File: src/rtl/uart_pkg.sv
// Shared UART definitions: frame sequencer states, line levels and the
// default bit period used by the baud generator that paces the transmitter.
package uart_pkg;

    typedef enum logic [2:0] {
        IDLE   = 3'd0,
        ARM    = 3'd1,
        START  = 3'd2,
        DATA   = 3'd3,
        PARITY = 3'd4,
        STOP   = 3'd5
    } uart_state_t;

    localparam logic LINE_IDLE  = 1'b1;
    localparam logic LINE_START = 1'b0;

    localparam int CLK_PER_BIT_DEF = 16;

endpackage : uart_pkg

File: src/rtl/uart_tx_ctrl.sv
// UART transmit frame sequencer: start, DATA_BITS data (LSB first), optional
// parity (macro UART_PARITY_EN), STOP_BITS stop bits, each paced by tick.
//
// state  | meaning
// IDLE   | line high, waiting for a byte; ticks ignored
// ARM    | byte latched, waiting for next tick to align the frame
// START  | start bit on the line
// DATA   | data bits on the line, LSB first
// PARITY | parity bit on the line (UART_PARITY_EN only)
// STOP   | stop bit(s) on the line
module uart_tx_ctrl
    import uart_pkg::*;
#(
    parameter int DATA_BITS  = 8,
    parameter int STOP_BITS  = 1,
    parameter int PARITY_ODD = 0
) (
    input  logic                 clk,
    input  logic                 reset,
    input  logic                 tick,
    input  logic [DATA_BITS-1:0] in_data,
    input  logic                 in_valid,
    output logic                 in_ready,
    output logic                 tx,
    output logic                 busy,
    output logic                 done
);

    localparam int CNT_W = $clog2(DATA_BITS);
    localparam logic [CNT_W-1:0] LAST_BIT  = CNT_W'(DATA_BITS - 1);
    localparam logic             LAST_STOP = 1'(STOP_BITS - 1);

    if (DATA_BITS < 5 || DATA_BITS > 8) begin : g_bad_data_bits
        $error("uart_tx_ctrl: DATA_BITS must be 5..8");
    end
    if (STOP_BITS != 1 && STOP_BITS != 2) begin : g_bad_stop_bits
        $error("uart_tx_ctrl: STOP_BITS must be 1 or 2");
    end
    if (PARITY_ODD != 0 && PARITY_ODD != 1) begin : g_bad_parity_odd
        $error("uart_tx_ctrl: PARITY_ODD must be 0 or 1");
    end

    uart_state_t            r_state;
    logic [DATA_BITS-1:0]   r_shreg;
    logic [CNT_W-1:0]       r_cnt;
    logic                   r_stop_cnt;
    logic                   r_tx;
    logic                   r_ready;
    logic                   r_busy;
    logic                   r_done;
`ifdef UART_PARITY_EN
    logic                   r_parity;
`endif

    always_ff @(posedge clk) begin
        if (reset) begin
            r_state    <= IDLE;
            r_shreg    <= '0;
            r_cnt      <= '0;
            r_stop_cnt <= 1'b0;
            r_tx       <= LINE_IDLE;
            r_ready    <= 1'b1;
            r_busy     <= 1'b0;
            r_done     <= 1'b0;
`ifdef UART_PARITY_EN
            r_parity   <= 1'b0;
`endif
        end else begin
            r_done <= 1'b0;
            case (r_state)
                IDLE: begin
                    r_tx <= LINE_IDLE;
                    if (in_valid && r_ready) begin
                        r_shreg <= in_data;
`ifdef UART_PARITY_EN
                        r_parity <= (^in_data) ^ 1'(PARITY_ODD);
`endif
                        r_state <= ARM;
                        r_ready <= 1'b0;
                        r_busy  <= 1'b1;
                    end
                end
                // A tick on the accept edge is seen in IDLE and so never starts the frame.
                ARM: begin
                    if (tick) begin
                        r_state <= START;
                        r_tx    <= LINE_START;
                    end
                end
                START: begin
                    if (tick) begin
                        r_state <= DATA;
                        r_tx    <= r_shreg[0];
                        r_shreg <= r_shreg >> 1;
                        r_cnt   <= '0;
                    end
                end
                DATA: begin
                    if (tick) begin
                        if (r_cnt == LAST_BIT) begin
                            r_stop_cnt <= 1'b0;
`ifdef UART_PARITY_EN
                            r_state <= PARITY;
                            r_tx    <= r_parity;
`else
                            r_state <= STOP;
                            r_tx    <= LINE_IDLE;
`endif
                        end else begin
                            r_tx    <= r_shreg[0];
                            r_shreg <= r_shreg >> 1;
                            r_cnt   <= r_cnt + 1'b1;
                        end
                    end
                end
`ifdef UART_PARITY_EN
                PARITY: begin
                    if (tick) begin
                        r_state <= STOP;
                        r_tx    <= LINE_IDLE;
                    end
                end
`endif
                STOP: begin
                    if (tick) begin
                        if (r_stop_cnt == LAST_STOP) begin
                            r_state <= IDLE;
                            r_done  <= 1'b1;
                            r_ready <= 1'b1;
                            r_busy  <= 1'b0;
                        end else begin
                            r_stop_cnt <= r_stop_cnt + 1'b1;
                        end
                    end
                end
                default: begin
                    r_state <= IDLE;
                    r_tx    <= LINE_IDLE;
                    r_ready <= 1'b1;
                    r_busy  <= 1'b0;
                end
            endcase
        end
    end

    assign in_ready = r_ready;
    assign tx       = r_tx;
    assign busy     = r_busy;
    assign done     = r_done;

endmodule : uart_tx_ctrl

File: config.mk
export PLATFORM = asap7
export DESIGN_NAME = uart_tx_ctrl
export DESIGN_NICKNAME = d
export VERILOG_FILES = /design/src/rtl/uart_pkg.sv /design/src/rtl/uart_tx_ctrl.sv
export SDC_FILE = /design/constraint.sdc
export NUM_CORES = 1
export LEC_CHECK = 0
export BUFFER_PORTS_ARGS = -buffer_cell BUFx2_ASAP7_75t_R
export CAP_MARGIN = 0
export CORE_ASPECT_RATIO = 0.8
export CORE_UTILIZATION = 30
export CORNER = TC
export CTS_BUF_LIST = BUFx8_ASAP7_75t_R
export DETAILED_ROUTE_END_ITERATION = 8
export SLEW_MARGIN = 10
export SYNTH_ARGS = -nofsm -noshare
export SYNTH_HDL_FRONTEND = slang
export SYNTH_SLANG_ARGS = --single-unit
File: constraint.sdc
# times in ps, capacitances in fF
create_clock -name clk -period 812 [get_ports clk]
set_input_delay 162.4 -clock clk [delete_from_list [all_inputs] [get_ports clk]]
set_output_delay 162.4 -clock clk [all_outputs]
set_load 1 [all_outputs]
File: asap7_excerpts/config.mk
# Some lines of asap7/config.mk
# The design's config.mk overrides what is set with ?=.
export DONT_USE_CELLS          = *x1p*_ASAP7* *xp*_ASAP7*
export DONT_USE_CELLS          += SDF* ICG*
export IO_PLACER_H             ?= M4
export IO_PLACER_V             ?= M5
export PLACE_DENSITY ?= 0.60
export MIN_ROUTING_LAYER       ?= M2
export MIN_CLK_ROUTING_LAYER   ?= M4
export MAX_ROUTING_LAYER       ?= M7
File: asap7_excerpts/tech.lef
# Some lines of asap7/lef/asap7_tech_1x_201209.lef
LAYER M1
  TYPE ROUTING ;
  DIRECTION VERTICAL ;
  PITCH 0.036 ;
  WIDTH 0.018 ;
END M1
LAYER M2
  TYPE ROUTING ;
  DIRECTION HORIZONTAL ;
  WIDTH 0.018 ;
  PITCH 0.045 0.036 ;
END M2
LAYER M3
  TYPE ROUTING ;
  DIRECTION VERTICAL ;
  PITCH 0.036 ;
  WIDTH 0.018 ;
END M3
LAYER M4
  TYPE ROUTING ;
  DIRECTION HORIZONTAL ;
  PITCH 0.048 ;
  WIDTH 0.024 ;
END M4
LAYER M5
  TYPE ROUTING ;
  DIRECTION VERTICAL ;
  PITCH 0.048 ;
  WIDTH 0.024 ;
END M5
LAYER M6
  TYPE ROUTING ;
  DIRECTION HORIZONTAL ;
  PITCH 0.064 ;
  WIDTH 0.032 ;
END M6
LAYER M7
  TYPE ROUTING ;
  DIRECTION VERTICAL ;
  PITCH 0.064 ;
  WIDTH 0.032 ;
  TYPE ROUTING ;
  DIRECTION VERTICAL ;
END M7
# Some lines of asap7/lef/asap7sc7p5t_28_R_1x_220121a.lef
SITE asap7sc7p5t
  CLASS CORE ;
  SIZE 0.054 BY 0.270 ;
END asap7sc7p5t
File: asap7_excerpts/setRC.tcl
# Some lines of asap7/setRC.tcl
# kohm/um and fF/um, for estimates until the routed wires are extracted.
set_layer_rc -layer M2 -resistance 4.62311E-02 -capacitance 1.84542E-01
set_layer_rc -layer M3 -resistance 3.63251E-02 -capacitance 1.53955E-01
set_layer_rc -layer M4 -resistance 2.03083E-02 -capacitance 1.89434E-01
set_layer_rc -layer M5 -resistance 1.93005E-02 -capacitance 1.71593E-01
set_layer_rc -layer M6 -resistance 1.18619E-02 -capacitance 1.76146E-01
set_layer_rc -layer M7 -resistance 1.25311E-02 -capacitance 1.47030E-01
set_wire_rc -signal -resistance 3.23151E-02 -capacitance 1.73323E-01
set_wire_rc -clock -resistance 5.13971E-02 -capacitance 1.44549E-01
File: asap7_excerpts/cells.lib
/* Parts of the Liberty data used for synthesis and timing (excerpt, values as in the source).
   Cells: for some kinds of gate, the type with the most total area after synthesis of the first
   run. It also covers part of the worst setup path after synthesis of the first run. Delay tables
   are given for some arcs of that path. All files have the units and conditions of the first. Other
   cells, attributes and tables are omitted. */
/* asap7/lib/NLDM/asap7sc7p5t_AO_RVT_TT_nldm_211120.lib.gz */
library (asap7sc7p5t_AO_RVT_TT_nldm_211120) {
  delay_model : table_lookup;
  capacitive_load_unit (1,ff);
  leakage_power_unit : "1pW";
  time_unit : "1ps";
  voltage_unit : "1V";
  nom_temperature : 25;
  nom_voltage : 0.7;
  operating_conditions (PVT_0P7V_25C) {
    process : 1;
    temperature : 25;
    voltage : 0.7;
  }
  cell (AOI211x1_ASAP7_75t_R) {
    area : 0.17496;
    leakage_power () {
      value : 89.8689;
    }
    pin (Y) {
      direction : output;
      function : "(!A1 * !B * !C) + (!A2 * !B * !C)";
    }
    pin (A1) {
      direction : input;
      capacitance : 0.821352;
    }
    pin (A2) {
      direction : input;
      capacitance : 0.905058;
    }
    pin (B) {
      direction : input;
      capacitance : 0.880672;
    }
    pin (C) {
      direction : input;
      capacitance : 0.96419;
    }
  }
}
/* asap7/lib/NLDM/asap7sc7p5t_INVBUF_RVT_TT_nldm_220122.lib.gz */
library (asap7sc7p5t_INVBUF_RVT_TT_nldm_211120) {
  lu_table_template (delay_template_7x7_x1) {
    variable_1 : input_net_transition;
    variable_2 : total_output_net_capacitance;
  }
  cell (BUFx6f_ASAP7_75t_R) {
    area : 0.1458;
    pin (Y) {
      direction : output;
      function : "A";
      timing () {
        related_pin : "A";
        timing_sense : positive_unate;
        timing_type : combinational;
        cell_rise (delay_template_7x7_x1) {
          index_1 ("5, 10, 20, 40, 80, 160, 320");
          index_2 ("2.88, 5.76, 11.52, 23.04, 46.08, 92.16, 184.32");
          values ( \
            "14.6889, 17.1104, 21.3629, 29.3102, 44.8283, 75.684, 137.297", \
            "16.4199, 18.8364, 23.095, 31.0416, 46.5694, 77.4367, 139.047", \
            "19.7255, 22.1322, 26.3731, 34.3126, 49.7557, 80.5637, 142.182", \
            "24.7103, 27.1907, 31.4782, 39.4574, 54.9336, 85.8037, 147.427", \
            "31.5073, 34.1041, 38.4662, 46.4557, 61.9693, 92.7839, 154.335", \
            "40.4254, 43.3018, 47.886, 55.9021, 71.342, 102.21, 164.215", \
            "51.7087, 55.0676, 60.1395, 68.4044, 83.7605, 114.497, 176.085" \
          );
        }
      }
    }
    pin (A) {
      direction : input;
      capacitance : 1.20287;
    }
  }
  cell (INVx1_ASAP7_75t_R) {
    area : 0.04374;
    pin (Y) {
      direction : output;
      function : "!A";
      timing () {
        related_pin : "A";
        timing_sense : negative_unate;
        timing_type : combinational;
        cell_fall (delay_template_7x7_x1) {
          index_1 ("5, 10, 20, 40, 80, 160, 320");
          index_2 ("0.72, 1.44, 2.88, 5.76, 11.52, 23.04, 46.08");
          values ( \
            "6.00518, 8.39622, 13.0781, 22.4237, 41.1426, 78.379, 153.031", \
            "7.71302, 10.1596, 14.8368, 24.1492, 42.761, 80.0613, 154.617", \
            "10.1061, 13.3743, 18.4017, 27.697, 46.399, 83.5346, 158.105", \
            "13.269, 17.8226, 24.5832, 35.049, 53.655, 90.7296, 165.181", \
            "17.3575, 23.7179, 33.1966, 47.1425, 68.0362, 105.158, 179.514", \
            "22.5185, 31.2389, 44.3655, 63.7283, 92.1292, 134.491, 208.906", \
            "28.6074, 40.4989, 58.5851, 85.3283, 124.678, 182.428, 267.697" \
          );
        }
      }
    }
    pin (A) {
      direction : input;
      capacitance : 0.619928;
    }
  }
}
/* asap7/lib/NLDM/asap7sc7p5t_OA_RVT_TT_nldm_211120.lib.gz */
library (asap7sc7p5t_OA_RVT_TT_nldm_211120) {
  lu_table_template (delay_template_7x7_x1) {
    variable_1 : input_net_transition;
    variable_2 : total_output_net_capacitance;
  }
  cell (OA211x2_ASAP7_75t_R) {
    area : 0.11664;
    leakage_power () {
      value : 158.446;
    }
    pin (Y) {
      direction : output;
      function : "(A1 * B * C) + (A2 * B * C)";
    }
    pin (A1) {
      direction : input;
      capacitance : 0.488092;
    }
    pin (A2) {
      direction : input;
      capacitance : 0.516908;
    }
    pin (B) {
      direction : input;
      capacitance : 0.393812;
    }
    pin (C) {
      direction : input;
      capacitance : 0.404454;
    }
  }
  cell (OAI21x1_ASAP7_75t_R) {
    area : 0.11664;
    pin (Y) {
      direction : output;
      function : "(!A1 * !A2) + (!B)";
      timing () {
        related_pin : "A2";
        timing_sense : negative_unate;
        timing_type : combinational;
        cell_rise (delay_template_7x7_x1) {
          index_1 ("5, 10, 20, 40, 80, 160, 320");
          index_2 ("0.72, 1.44, 2.88, 5.76, 11.52, 23.04, 46.08");
          values ( \
            "10.3322, 13.1683, 18.7966, 29.9517, 52.2451, 96.7766, 185.788", \
            "11.6909, 14.5349, 20.1832, 31.3675, 53.6559, 98.1501, 187.188", \
            "14.1583, 17.2087, 22.8561, 34.0502, 56.3046, 100.952, 189.98", \
            "17.7709, 21.4119, 27.9083, 39.3948, 61.8334, 106.403, 195.057", \
            "22.9054, 27.3503, 35.5232, 49.1045, 72.5953, 117.166, 206.036", \
            "29.9966, 36.0839, 46.4939, 63.1631, 91.4179, 138.746, 228.205", \
            "40.5997, 48.6266, 61.9226, 83.4973, 119.041, 175.968, 270.975" \
          );
        }
      }
    }
    pin (A1) {
      direction : input;
      capacitance : 1.1124;
    }
    pin (A2) {
      direction : input;
      capacitance : 0.952497;
    }
    pin (B) {
      direction : input;
      capacitance : 1.25069;
    }
  }
}
/* asap7/lib/NLDM/asap7sc7p5t_SEQ_RVT_TT_nldm_220123.lib */
library (asap7sc7p5t_SEQ_RVT_TT_nldm_220123) {
  cell (DFFHQNx1_ASAP7_75t_R) {
    area : 0.2916;
    leakage_power () {
      value : 229.737;
    }
    pin (QN) {
      direction : output;
      function : "IQN";
    }
    pin (CLK) {
      direction : input;
      capacitance : 0.474736;
    }
    pin (D) {
      direction : input;
      capacitance : 0.558822;
    }
    ff (IQN,IQNN) {
      clocked_on : "CLK";
      next_state : "!D";
    }
  }
}
/* asap7/lib/NLDM/asap7sc7p5t_SIMPLE_RVT_TT_nldm_211120.lib.gz */
library (asap7sc7p5t_SIMPLE_RVT_TT_nldm_211120) {
  cell (NAND2x1_ASAP7_75t_R) {
    area : 0.08748;
    leakage_power () {
      value : 91.2355;
    }
    pin (Y) {
      direction : output;
      function : "(!A) + (!B)";
    }
    pin (A) {
      direction : input;
      capacitance : 0.990183;
    }
    pin (B) {
      direction : input;
      capacitance : 0.990331;
    }
  }
}
---- Yosys cells after proc, flatten, opt, wreduce, memory -nomap -nowiden ----
Index checks and enable logic that the tools add are counted.
word-level totals
  register bits ........................... 19
  output and inout bits ................... 4
cells by class
  $add $sub $neg .......................... 2
  equal/unequal tests ..................... 13
  muxes and demuxes ....................... 36
  bitwise gates (word level) .............. 3
  reduce and logical (&&, ||, !) cells .... 13
operators by type and width
  operator             count
  $mux 8               4
  $mux 3               10
  $pmux 8 s3           1
  $ne 2x2->1 const B   8
  $reduce_and 4->1     4
  $mux 1               15
  $pmux 3 s5           1
  $reduce_and 7->1     1
  $eq 3x2->1 const B   2
  $eq 3x3->1 const B   2
  $pmux 1 s3           2
  $pmux 3 s2           1
  $reduce_or 3->1      2
  $reduce_and 5->1     1
  $pmux 1 s4           1
  $reduce_bool 2->1    2
  $add 3x1->3 const B  1
  $eq 3x1->1 const B   1
  $logic_not 3->1      1
  $not 1->1            3
  $reduce_bool 3->1    1
  $pmux 1 s2           1
  $add 1x1->1 const B  1
  $logic_and 1x1->1    1

---- Longest topological paths before layout ----
Gate-level depths: netlist of the first run.
  depth in word-level cells ............... 4
  mapped depth ............................ 7
  mapped depth without buffers ............ 5

---- Worst setup path before layout of the first run ----
OpenSTA, ideal clock, no wires.
  kind .................................... input to register
  from .................................... input tick
  to ...................................... register r_shreg[7]
  setup time .............................. 18.0 ps
  arrival ................................. 292.1 ps
  path slack .............................. 501.9 ps
  stages on the path ...................... 6
  path buffers ............................ 1
  cells stage by stage .................... INVx1 OAI21x1 AND4x2 BUFx6f AND3x1 OA21x2
on the way
  word-level cells in the longest chain between the ends .. 2
  elaborated cells on any way between the ends .. 3
  those cells by class .................... 2 x eq/ne; 1 x reduce/logical
RTL lines
  what                          line                 text
  start: declaration            uart_tx_ctrl.sv:20   input logic tick,
  $ne 2x2->1 (no line)          --
  $reduce_and 5->1 (no line) *  --
  end signal: assignment        uart_tx_ctrl.sv:74   r_shreg <= in_data;
  end signal: assignment        uart_tx_ctrl.sv:94   r_shreg <= r_shreg >> 1;
  end signal: assignment        uart_tx_ctrl.sv:111  r_shreg <= r_shreg >> 1;
  end: declaration              uart_tx_ctrl.sv:44   logic [DATA_BITS-1:0] r_shreg;
Every way passes the cells marked *; elsewhere a longest branch is shown, timed or not.
A chain may end at the register's enable or synchronous reset.

---- Worst setup path in the final report of the first run ----
  from .................................... register r_state[2]
  to ...................................... register r_shreg[6]
on the way
  word-level cells in the longest chain between the ends .. 3
  elaborated cells on any way between the ends .. 10
  those cells by class .................... 6 x eq/ne; 1 x mux; 3 x reduce/logical
RTL lines
  what                                                              line                text
  start: declaration                                                uart_tx_ctrl.sv:43  uart_state_t r_state;
  start signal: assignment                                          uart_tx_ctrl.sv:57  r_state <= IDLE;
  start signal: assignment                                          uart_tx_ctrl.sv:78  r_state <= ARM;
  start signal: assignment                                          uart_tx_ctrl.sv:86  r_state <= START;
  $eq 3x2->1 / $logic_not 3->1 (equally long branches)              uart_tx_ctrl.sv:70  case (r_state)
  $ne 2x2->1 (no line) / $reduce_bool 3->1 (equally long branches)  --
  $reduce_and 5->1 (no line)                                        --
Parallel ways exist; a longest one is shown, timed or not.

---- The excerpt's cells in the synthesized netlist of the first run ----
cells by type
  cell              count  area (um^2)
  DFFHQNx1          18     5.249
  AOI211x1          7      1.225
  NAND2x1           14     1.225
  OA211x2           9      1.050
  INVx1             10     0.437
  OAI21x1           2      0.233
  BUFx6f            1      0.146
  other types (16)  42     4.024
  all cells         103    13.589

---- Slew, load and delay along the worst setup path after synthesis of the first run ----
OpenSTA, ideal clock, no wires.
launch
  kind .................................... input to register
  input arrival ........................... 162.4 ps
arcs
  cell     arc      transitions   input transition (ps)  output load (fF)  cell delay (ps)
  INVx1    A to Y   rise to fall  0.0                    3.60              13.7
  OAI21x1  A2 to Y  fall to rise  25.5                   0.55              14.4
  AND4x2   C to Y   rise to rise  15.6                   1.20              36.7
  BUFx6f   A to Y   rise to rise  15.8                   5.52              20.5
  AND3x1   C to Y   rise to rise  12.5                   0.58              24.0
  OA21x2   A2 to Y  rise to rise  12.1                   0.56              20.4
end of the path
  arrival ................................. 292.1 ps
  data required time ...................... 794.0 ps
  path slack .............................. 501.9 ps

==> flow_metrics.tcl, run 1 <==
set metrics [dict create \
    ys_seq_elements 18 \
    synth_top_area_share_pct 38.6 \
    die_h_um 8.02 \
    fin_hold_ws_ps 54.0 \
    cts_buffer_depth 2 \
    rsz0062_at_grt "false" \
    status "finished clean" \
    insertion_delay_ps 44 \
    yosysSeqAreaShare_pct 38.6 \
    h-tree-depth 1 \
    synthArstFlopShare_pct 0 \
    end_kind "flip-flop" \
    setup_viol 0 \
    hold_viol 0 \
    syn_avg_cell_area_um2 0.132 \
    leakagePower_nw 12.1 \
    start_kind "flip-flop" \
    grt_max_degree 16 \
    synthToLayoutAreaGrowth_pct 16.7 \
    placedCellCount 154 \
    ys_warn_count 1 \
    drc_errors 0 \
    synth.most_common_cell "DFFHQNx1" \
    synthFlopType "DFFHQNx1" \
    grt_pass1_wl_um 387 \
    max_cap_viol_count 0 \
    cp_data_required_time_ps 842 \
    min_period_ps 300 \
    fin_tns_setup_ps 0 \
    hpwl_um 166 \
    post_cts_resized 0 \
    m4_length_um 18 \
    stdcell_count 157 \
    crit_chain "INVx1 -> OR4x1 -> AND4x2 -> OA211x2 -> AOI211x1" \
    ys_types 23 \
    finClkSkew_ps 1.36 \
    diodes 0 \
    rows 21 \
    slew_headroom_pct 61.5 \
    path_class "reg2reg" \
    final_area_um2 15.9 \
    cp_num_buf_inv 1 \
    grt_pass1_vias 907 \
    critPathTopFamily "simple AND/OR/NAND/NOR gates" \
    cpPeakStageDelay_ps 90 \
    drive_above_1_share_pct 33.0 \
    hold_buffers 0 \
    num_io_pins 16 \
    m3_length_um 103 \
    p_per_area_nw_per_um2 4280 \
    route.vias.total 928 \
    dieArea_um2 76.4 \
    cts_sinks 18 \
    routedWlPerCell_um 1.44 \
    synth_largest_area_cell "DFFHQNx1" \
    start_util_pct 32.2 \
    vias_per_cell 5.91 \
    clk_pin_slew_ps 14 \
    dr.pass1.iters 3 \
    place_congestion 0.477 \
    syn_area_um2 13.6 \
    coreArea_um2 42.3 \
    worstPathMaxFanout 12 \
    netlist_instances 103 \
    max_slew.worst_pin.slew_ps 123 \
    nets 129 \
    synth_commonest_cells "DFFHQNx1 (18), NAND2x1 (14), INVx1 (10), OA211x2 (9)" \
    synth_nets 115 \
    hp-class "reg2reg" \
    drt-m2-wl_um 97 \
    cts_buffers 3 \
    drt_iter0_drc 38 \
    tritoncts "done" \
    io_buffers 15 \
    dpl_cell_area_um2 15.3 \
    synth_area_leaders "DFFHQNx1 (39%), AOI211x1 (9.0%), NAND2x1 (9.0%), OA211x2 (7.7%), OA21x2 (5.3%)" \
    grt_usage_pct 3.93 \
    fin_crit_sh_pct 37.0 \
    grt_overflow_total 0 \
    drt_wl_total_um 226 \
    cpMaxStageDelayCell "DFFHQNx1" \
    die_w_um 9.52 \
    arrival_ps 330 \
    slew_viol_final 0 \
    cts_setup_buffers 0 \
    vdd_drop_max_mv 1.09 \
    max_clock_freq_mhz 3330 \
    drtAntennaViolNets 0 \
    root_buffer "BUFx8" \
]
## kinds of logic (layout without fill, tap and decap cells)
family | Yosys count | in the layout | synth area share [%]
AO/OA/AOI/OAI | 37 | 37 | 32.7
buffers and inverters | 18 | 30 | 8.26
flip-flops | 18 | 18 | 38.6
AND/OR/NAND/NOR | 30 | 30 | 20.4
## registers in the layout, indices dropped and copies added, names as in the netlist
signal    flops
busy          1
done          1
in_ready      1
r_cnt         3
r_shreg       8
r_state       3
tx            1
## metal layers
| metal | part of all wire, % | global-route usage (%) | vias to the layer above |
|---|---|---|---|
| M1 | - | - | 392 |
| M2 | 43 | 8.91 | 487 |
| M3 | 46 | 7.17 | 37 |
| M4 | 8.0 | 2.28 | 12 |
| M5 | 3.1 | 0.935 | 0 |
| M6 | 0 | 0 | 0 |
| M7 | 0 | 0 | - |
## report_power, final
| group | total (mW) | switching (mW) | internal (mW) | leakage [nW] |
|---|---|---|---|---|
| Combinational | 0.0141 | 0.00719 | 0.00692 | 7.34 |
| Sequential | 0.0330 | 0.00228 | 0.0307 | 4.02 |
| Clock | 0.0209 | 0.00827 | 0.0126 | 0.716 |
## final timing paths
path | start | endpoint | slack, ps | depth (start not counted)
worst max-delay path | r_state[2]$_SDFFE_PP0P_ | r_shreg[6]$_SDFFE_PP0P_ | 512 | 5
worst min-delay path | busy$_SDFFE_PP0P_ | busy$_SDFFE_PP0P_ | 54 | 1
worst max register to register | r_state[2]$_SDFFE_PP0P_ | r_shreg[6]$_SDFFE_PP0P_ | 512 | 5
worst min register to register | busy$_SDFFE_PP0P_ | busy$_SDFFE_PP0P_ | 54 | 1
## cell type report
class                   count  area, µm²
fillers                   206       26.4
flip-flops and latches     18       5.25
well taps                  42       1.22
multi-input cells          67       7.22
inverters                  12      0.554
clock buffers               3      0.525
repair buffers             15       1.09
## placed cells by master, fill, tap and decap left out, types with 2 or more instances in the layout
master,instances
DFFHQNx1,18
BUFx2,15
NAND2x1,14
INVx1,10
OA211x2,9
AO21x1,7
OA21x2,7
AOI211x1,7
OR3x1,6
AOI21x1,4
BUFx8,3
INVx2,2
OAI21x1,2
NOR2x1,2
AND3x1,2
AND5x1,2
## metrics by stage
stage / setup WS, ps / utilization [%] / power (mW)
after global routing: 503 / 37.5 / 0.0700
after floorplan: 502 / - / 0.0464
after CTS: 512 / 37.5 / 0.0683
final: 512 / 37.5 / 0.0679
after detailed placement: 464 / 36.3 / 0.0479
after global placement: 467 / 36.3 / 0.0479
(Power assumes the default switching activity.)
==> inputs of run 2 (changes only) <==
- clock period: 812 -> 280 ps (I/O delays scaled with it)
==> run 2 against run 1 <==
Sequential share of layout area fell by 1.4 points. Global-route usage rose by 0.22 points. First-iteration DRC count fell by 45%. Clock skew rose by 0.38 ps. Largest cell class unchanged.
==> flow_metrics.tcl, run 2 (synthesis results as in run 1) <==
set metrics [dict create \
    drive_above_1_share_pct 36.9 \
    place_ws_ps 15.4 \
    fillers 209 \
    grt_pass1_vias 970 \
    final_cell_mix "DFFHQNx1 (18), BUFx2 (15), NAND2x1 (14)" \
    post_cts_resized 0 \
    leakagePower_nw 13.4 \
    cpMaxStageDelayCell "DFFHQNx1" \
    dpl_cell_area_um2 15.9 \
    max_clock_freq_mhz 3760 \
    io_buffers 15 \
    grt_max_degree 16 \
    hold_buffers 0 \
    worst-r2r-setup-slack_ps 14 \
    fin_crit_sh_pct 95.1 \
    clk_pin_slew_ps 15 \
    regArea_um2 5.25 \
    min_from "reset" \
    critPathTopFamily "simple AND/OR/NAND/NOR gates" \
    start_util_pct 32.2 \
    drc_errors 0 \
    route.vias.total 979 \
    cts_sinks 18 \
    whs_path_depth 2 \
    drt_iter0_drc 21 \
    max_cap_viol_count 0 \
    hold_viol 0 \
    vias_per_cell 5.97 \
    finClkSkew_ps 1.74 \
    largestRegisters "r_shreg x8, r_cnt x3, r_state x3" \
    insertion_delay_ps 44 \
    largest_reg_flops 8 \
    rows 21 \
    cts_setup_buffers 0 \
    regMostFlops "r_shreg" \
    vdd_drop_max_mv 3.95 \
    routedWlPerCell_um 1.47 \
    multiInputGateArea_um2 7.22 \
    p_per_area_nw_per_um2 12800 \
    drtAntennaViolNets 0 \
    diodes 0 \
    drt_wl_total_um 241 \
    num_io_pins 16 \
    coreArea_um2 42.3 \
    min_period_ps 266 \
    die_w_um 9.52 \
    dr.pass1.iters 2 \
    slew_viol_final 0 \
    grt_pass1_wl_um 410 \
    path_class "reg2reg" \
    hpwl_um 178 \
    grt_overflow_total 0 \
    cp_data_required_time_ps 309 \
    fin_hold_ws_ps 43.5 \
    layout_commonest_cell "DFFHQNx1" \
    worstReg2RegEnd "r_shreg[3]$_SDFFE_PP0P_" \
    reg2reg_depth 5 \
    dieArea_um2 76.4 \
    hp-class "in2reg" \
    fin_tns_setup_ps 0 \
    cpPeakStageDelay_ps 63 \
    rsz0062_at_grt "false" \
    max_slew.worst_pin.slew_ps 123 \
    timing.rr.start "r_cnt[1]$_SDFFE_PP0P_" \
    status "finished clean" \
    h-tree-depth 1 \
    start_kind "flip-flop" \
    place_congestion 0.467 \
    die_h_um 8.02 \
    end_kind "flip-flop" \
    cts_buffers 3 \
    root_buffer "BUFx8" \
    hold_path_end "r_shreg[6]$_SDFFE_PP0P_" \
    slew_headroom_pct 61.7 \
    setup_viol 0 \
    arrival_ps 295 \
    tritoncts "done" \
    final_area_um2 16.6 \
    fin_ws_ps 13.7 \
    synthToLayoutAreaGrowth_pct 21.9 \
    grt_usage_pct 4.15 \
    worstPathMaxFanout 10 \
    cts_buffer_depth 2 \
    nets 135 \
    crit_chain "OR3x1 -> OR4x1 -> AND4x2 -> OA211x2 -> AOI211x1" \
    cp_num_buf_inv 0 \
]
## run 2: how the worst max path moves through the flow
stage	startpoint	endpoint	slack (ps)	depth (start not counted)
CTS	r_cnt[1]$_SDFFE_PP0P_	r_shreg[3]$_SDFFE_PP0P_	14	5
detailed placement	r_cnt[1]$_SDFFE_PP0P_	r_shreg[2]$_SDFFE_PP0P_	15	5
global placement	r_state[1]$_SDFFE_PP0P_	r_shreg[7]$_SDFFE_PP0P_	21	5
floorplan	r_cnt[0]$_SDFFE_PP0P_	r_shreg[1]$_SDFFE_PP0P_	14	6
finish	r_cnt[1]$_SDFFE_PP0P_	r_shreg[3]$_SDFFE_PP0P_	14	5
global route	r_cnt[1]$_SDFFE_PP0P_	r_shreg[3]$_SDFFE_PP0P_	7	5
## run 2: metal layers
layer  GRT usage [%]  vias up  routed length [µm]
M6                 0        0                   0
M2              9.81      509                 103
M1                 -      405                   -
M4              2.23       12                  21
M5              1.54        0                  13
M3              6.97       53                 103
M7                 0        -                   0
## run 2: power by group
group	leakage [nW]	switching, mW	internal (mW)
combinational	8.44	0.0228	0.0214
clock	0.955	0.0249	0.0483
sequential	4.02	0.00553	0.0890
## run 2: through the flow
step | utilization, % | cells | power, mW
floorplan | - | 103 | 0.135
global placement | 37.5 | 160 | 0.141
detailed placement | 37.5 | 160 | 0.141
CTS | 39.2 | 164 | 0.213
global route | 39.2 | 164 | 0.219
finish | 39.2 | 164 | 0.212
## run 2: worst reg2reg max path, delay by kind of cell, from the launching register on
kind            cells  stage delay, ps
simple gates        3             129
compound gates      2              59
flops               1              63
## run 2: cell type report
cell class,count,share of cell area (%)
Clock buffer,4,4.23
Inverter,12,3.35
Multi-Input combinational cell,67,43.6
Sequential cell,18,31.7
Tap cell,42,7.39
Timing Repair Buffer,21,9.77
==> inputs of run 3 (changes only) <==
--- a/config.mk
+++ b/config.mk
@@ -9,8 +9,10 @@
 export CAP_MARGIN = 0
 export CORE_ASPECT_RATIO = 0.8
-export CORE_UTILIZATION = 30
+export CORE_UTILIZATION = 58
 export CORNER = TC
 export CTS_BUF_LIST = BUFx8_ASAP7_75t_R
 export DETAILED_ROUTE_END_ITERATION = 8
+export GPL_TIMING_DRIVEN = 0
+export PLACE_DENSITY = 0.82
 export SLEW_MARGIN = 10
 export SYNTH_ARGS = -nofsm -noshare
==> constraint.sdc (replaced) <==
# times in ps, capacitances in fF
create_clock -name clk -period 280 [get_ports clk]
set_input_delay 14 -clock clk [delete_from_list [all_inputs] [get_ports clk]]
set_output_delay 14 -clock clk [all_outputs]
set_load 1 [all_outputs]
==> run 3 against run 2 <==
Core utilization is 37 points higher. Largest power group unchanged. Clock skew is 0.12 ps lower. Largest cell class unchanged. Critical endpoint unchanged. Sequential power is 0.8% lower.
==> flow_metrics.tcl, run 3 (synthesis results as in run 1) <==
set metrics [dict create \
    status "finished clean" \
    cts_buffers 3 \
    slew_headroom_pct 79.6 \
    h-tree-depth 1 \
    nets 137 \
    diodes 0 \
    die_w_um 7.41 \
    final_area_um2 16.4 \
    p_per_area_nw_per_um2 13100 \
    vias_per_cell 6.37 \
    die_h_um 6.33 \
    drt_wl_total_um 221 \
    arrival_ps 300 \
    cts_buffer_depth 2 \
    coreArea_um2 21.7 \
    place_congestion 0.480 \
    rsz0062_at_grt "false" \
    rows 15 \
    hp-class "in2reg" \
    cp_data_required_time_ps 309 \
    num_io_pins 16 \
    drc_errors 0 \
    hpwl_um 166 \
    insertion_delay_ps 44 \
    swShare_pct 24.8 \
    largest_reg_flops 8 \
    post-route-util_pct 75.8 \
    net-switching-power_mw 0.0532 \
    busiest_layer "M2" \
    grt_max_degree 11 \
    internal_power_mw 0.161 \
    synthToLayoutAreaGrowth_pct 20.8 \
    routedWlPerCell_um 1.44 \
    vdd_drop_max_mv 6.66 \
    grt_pass1_wl_um 381 \
    dr.pass1.iters 2 \
    end_kind "flip-flop" \
    drt_iter0_drc 19 \
    grt_usage_pct 6.19 \
    min_period_ps 270 \
    route.vias.total 981 \
    grt_pass1_vias 919 \
    fin_tns_setup_ps 0 \
    setup_viol 0 \
    layout_commonest_cell "BUFx2" \
    largestRegisters "r_shreg x8, r_cnt x3, r_state x3" \
    m2_usage_pct 14.7 \
    max_slew.worst_pin.slew_ps 65.3 \
    root_buffer "BUFx8" \
    cts_sinks 18 \
    clk_pin_slew_ps 14 \
    hold_viol 0 \
    tritoncts "done" \
    gr-usage-m3_pct 10.1 \
    drive_above_1_share_pct 37.9 \
    stdcell_count 154 \
    start_util_pct 62.8 \
    combPwrFrac_pct 22.4 \
    drtAntennaViolNets 0 \
    regMostFlops "r_shreg" \
    use_m4_pct 3.09 \
    max_cap_viol_count 0 \
    leakagePower_nw 13.5 \
    fin_crit_sh_pct 96.5 \
    final_cell_mix "BUFx2 (19), DFFHQNx1 (18), NAND2x1 (14)" \
    max_clock_freq_mhz 3700 \
    clock_power_share_pct 33.9 \
    slew_viol_final 0 \
    grt_overflow_total 0 \
    start_kind "flip-flop" \
    dieArea_um2 46.9 \
    finClkSkew_ps 1.62 \
    p_seq_share_pct 43.7 \
    dpl_cell_area_um2 15.6 \
    placedCellCount 148 \
    worstPathMaxFanout 10 \
    path_class "reg2reg" \
    io_buffers 15 \
]
run 3: layer usage:
layer | wire (µm) | vias up
M1 | - | 409
M2 | 91 | 495
M3 | 94 | 62
M4 | 21 | 15
M5 | 14 | 0
M6 | 0 | 0
M7 | 0 | -
run 3: area by class of cell:
type,count,area (µm²)
sequential,18,5.25
timing repair buffer,17,1.25
fill,106,5.23
tap,30,0.875
multi-input combinational,67,7.22
inverter,12,0.554
buffer,6,0.569
clock buffer,4,0.700
run 3: worst max-delay path, cell delays in order, from the launching register on:
cell and delay [ps]:
DFFHQNx1 63, OR3x1 42, OR4x1 51, AND4x2 26, BUFx6f 20, OA211x2 37
AOI211x1 15
run 3: through the flow:
| stage | hold WS (ps) | worst slack (ps) | power (mW) |
|---|---|---|---|
| 3_5_place_dp | 47.0 | 4.08 | 0.143 |
| 2_1_floorplan | 24.5 | 14.2 | 0.135 |
| 5_1_grt | 3.86 | 2.60 | 0.221 |
| 3_3_place_gp | 46.6 | 4.23 | 0.143 |
| 4_1_cts | 3.55 | 2.91 | 0.215 |
| 6_report | 4.72 | 9.88 | 0.214 |
run 3: power by group through the flow:
stage | sequential, mW | clock (mW) | combinational, mW
4_1_cts | 0.0938 | 0.0734 | 0.0479
5_1_grt | 0.0940 | 0.0763 | 0.0505
3_5_place_dp | 0.0960 | 0 | 0.0474
3_3_place_gp | 0.0958 | 0 | 0.0470
6_report | 0.0937 | 0.0726 | 0.0480
2_1_floorplan | 0.0954 | 0 | 0.0393
run 3: final timing paths:
check,start,endpoint,slack [ps],depth (start not counted)
worst min register to register,busy$_SDFFE_PP0P_,busy$_SDFFE_PP0P_,53,1
worst max register to register,r_cnt[1]$_SDFFE_PP0P_,r_shreg[3]$_SDFFE_PP0P_,10,6
worst max-delay path,r_cnt[1]$_SDFFE_PP0P_,r_shreg[3]$_SDFFE_PP0P_,10,6
worst min-delay path,tick,done$_SDFF_PP0_,5,2
run 3: timing repair:
action / CTS / global route
endpoints found under the hold margin: 1 / 0
gates resized for setup: 0 / 0
setup buffers: 0 / 1
setup endpoints to repair: 0 / 7
hold buffers: 1 / 0
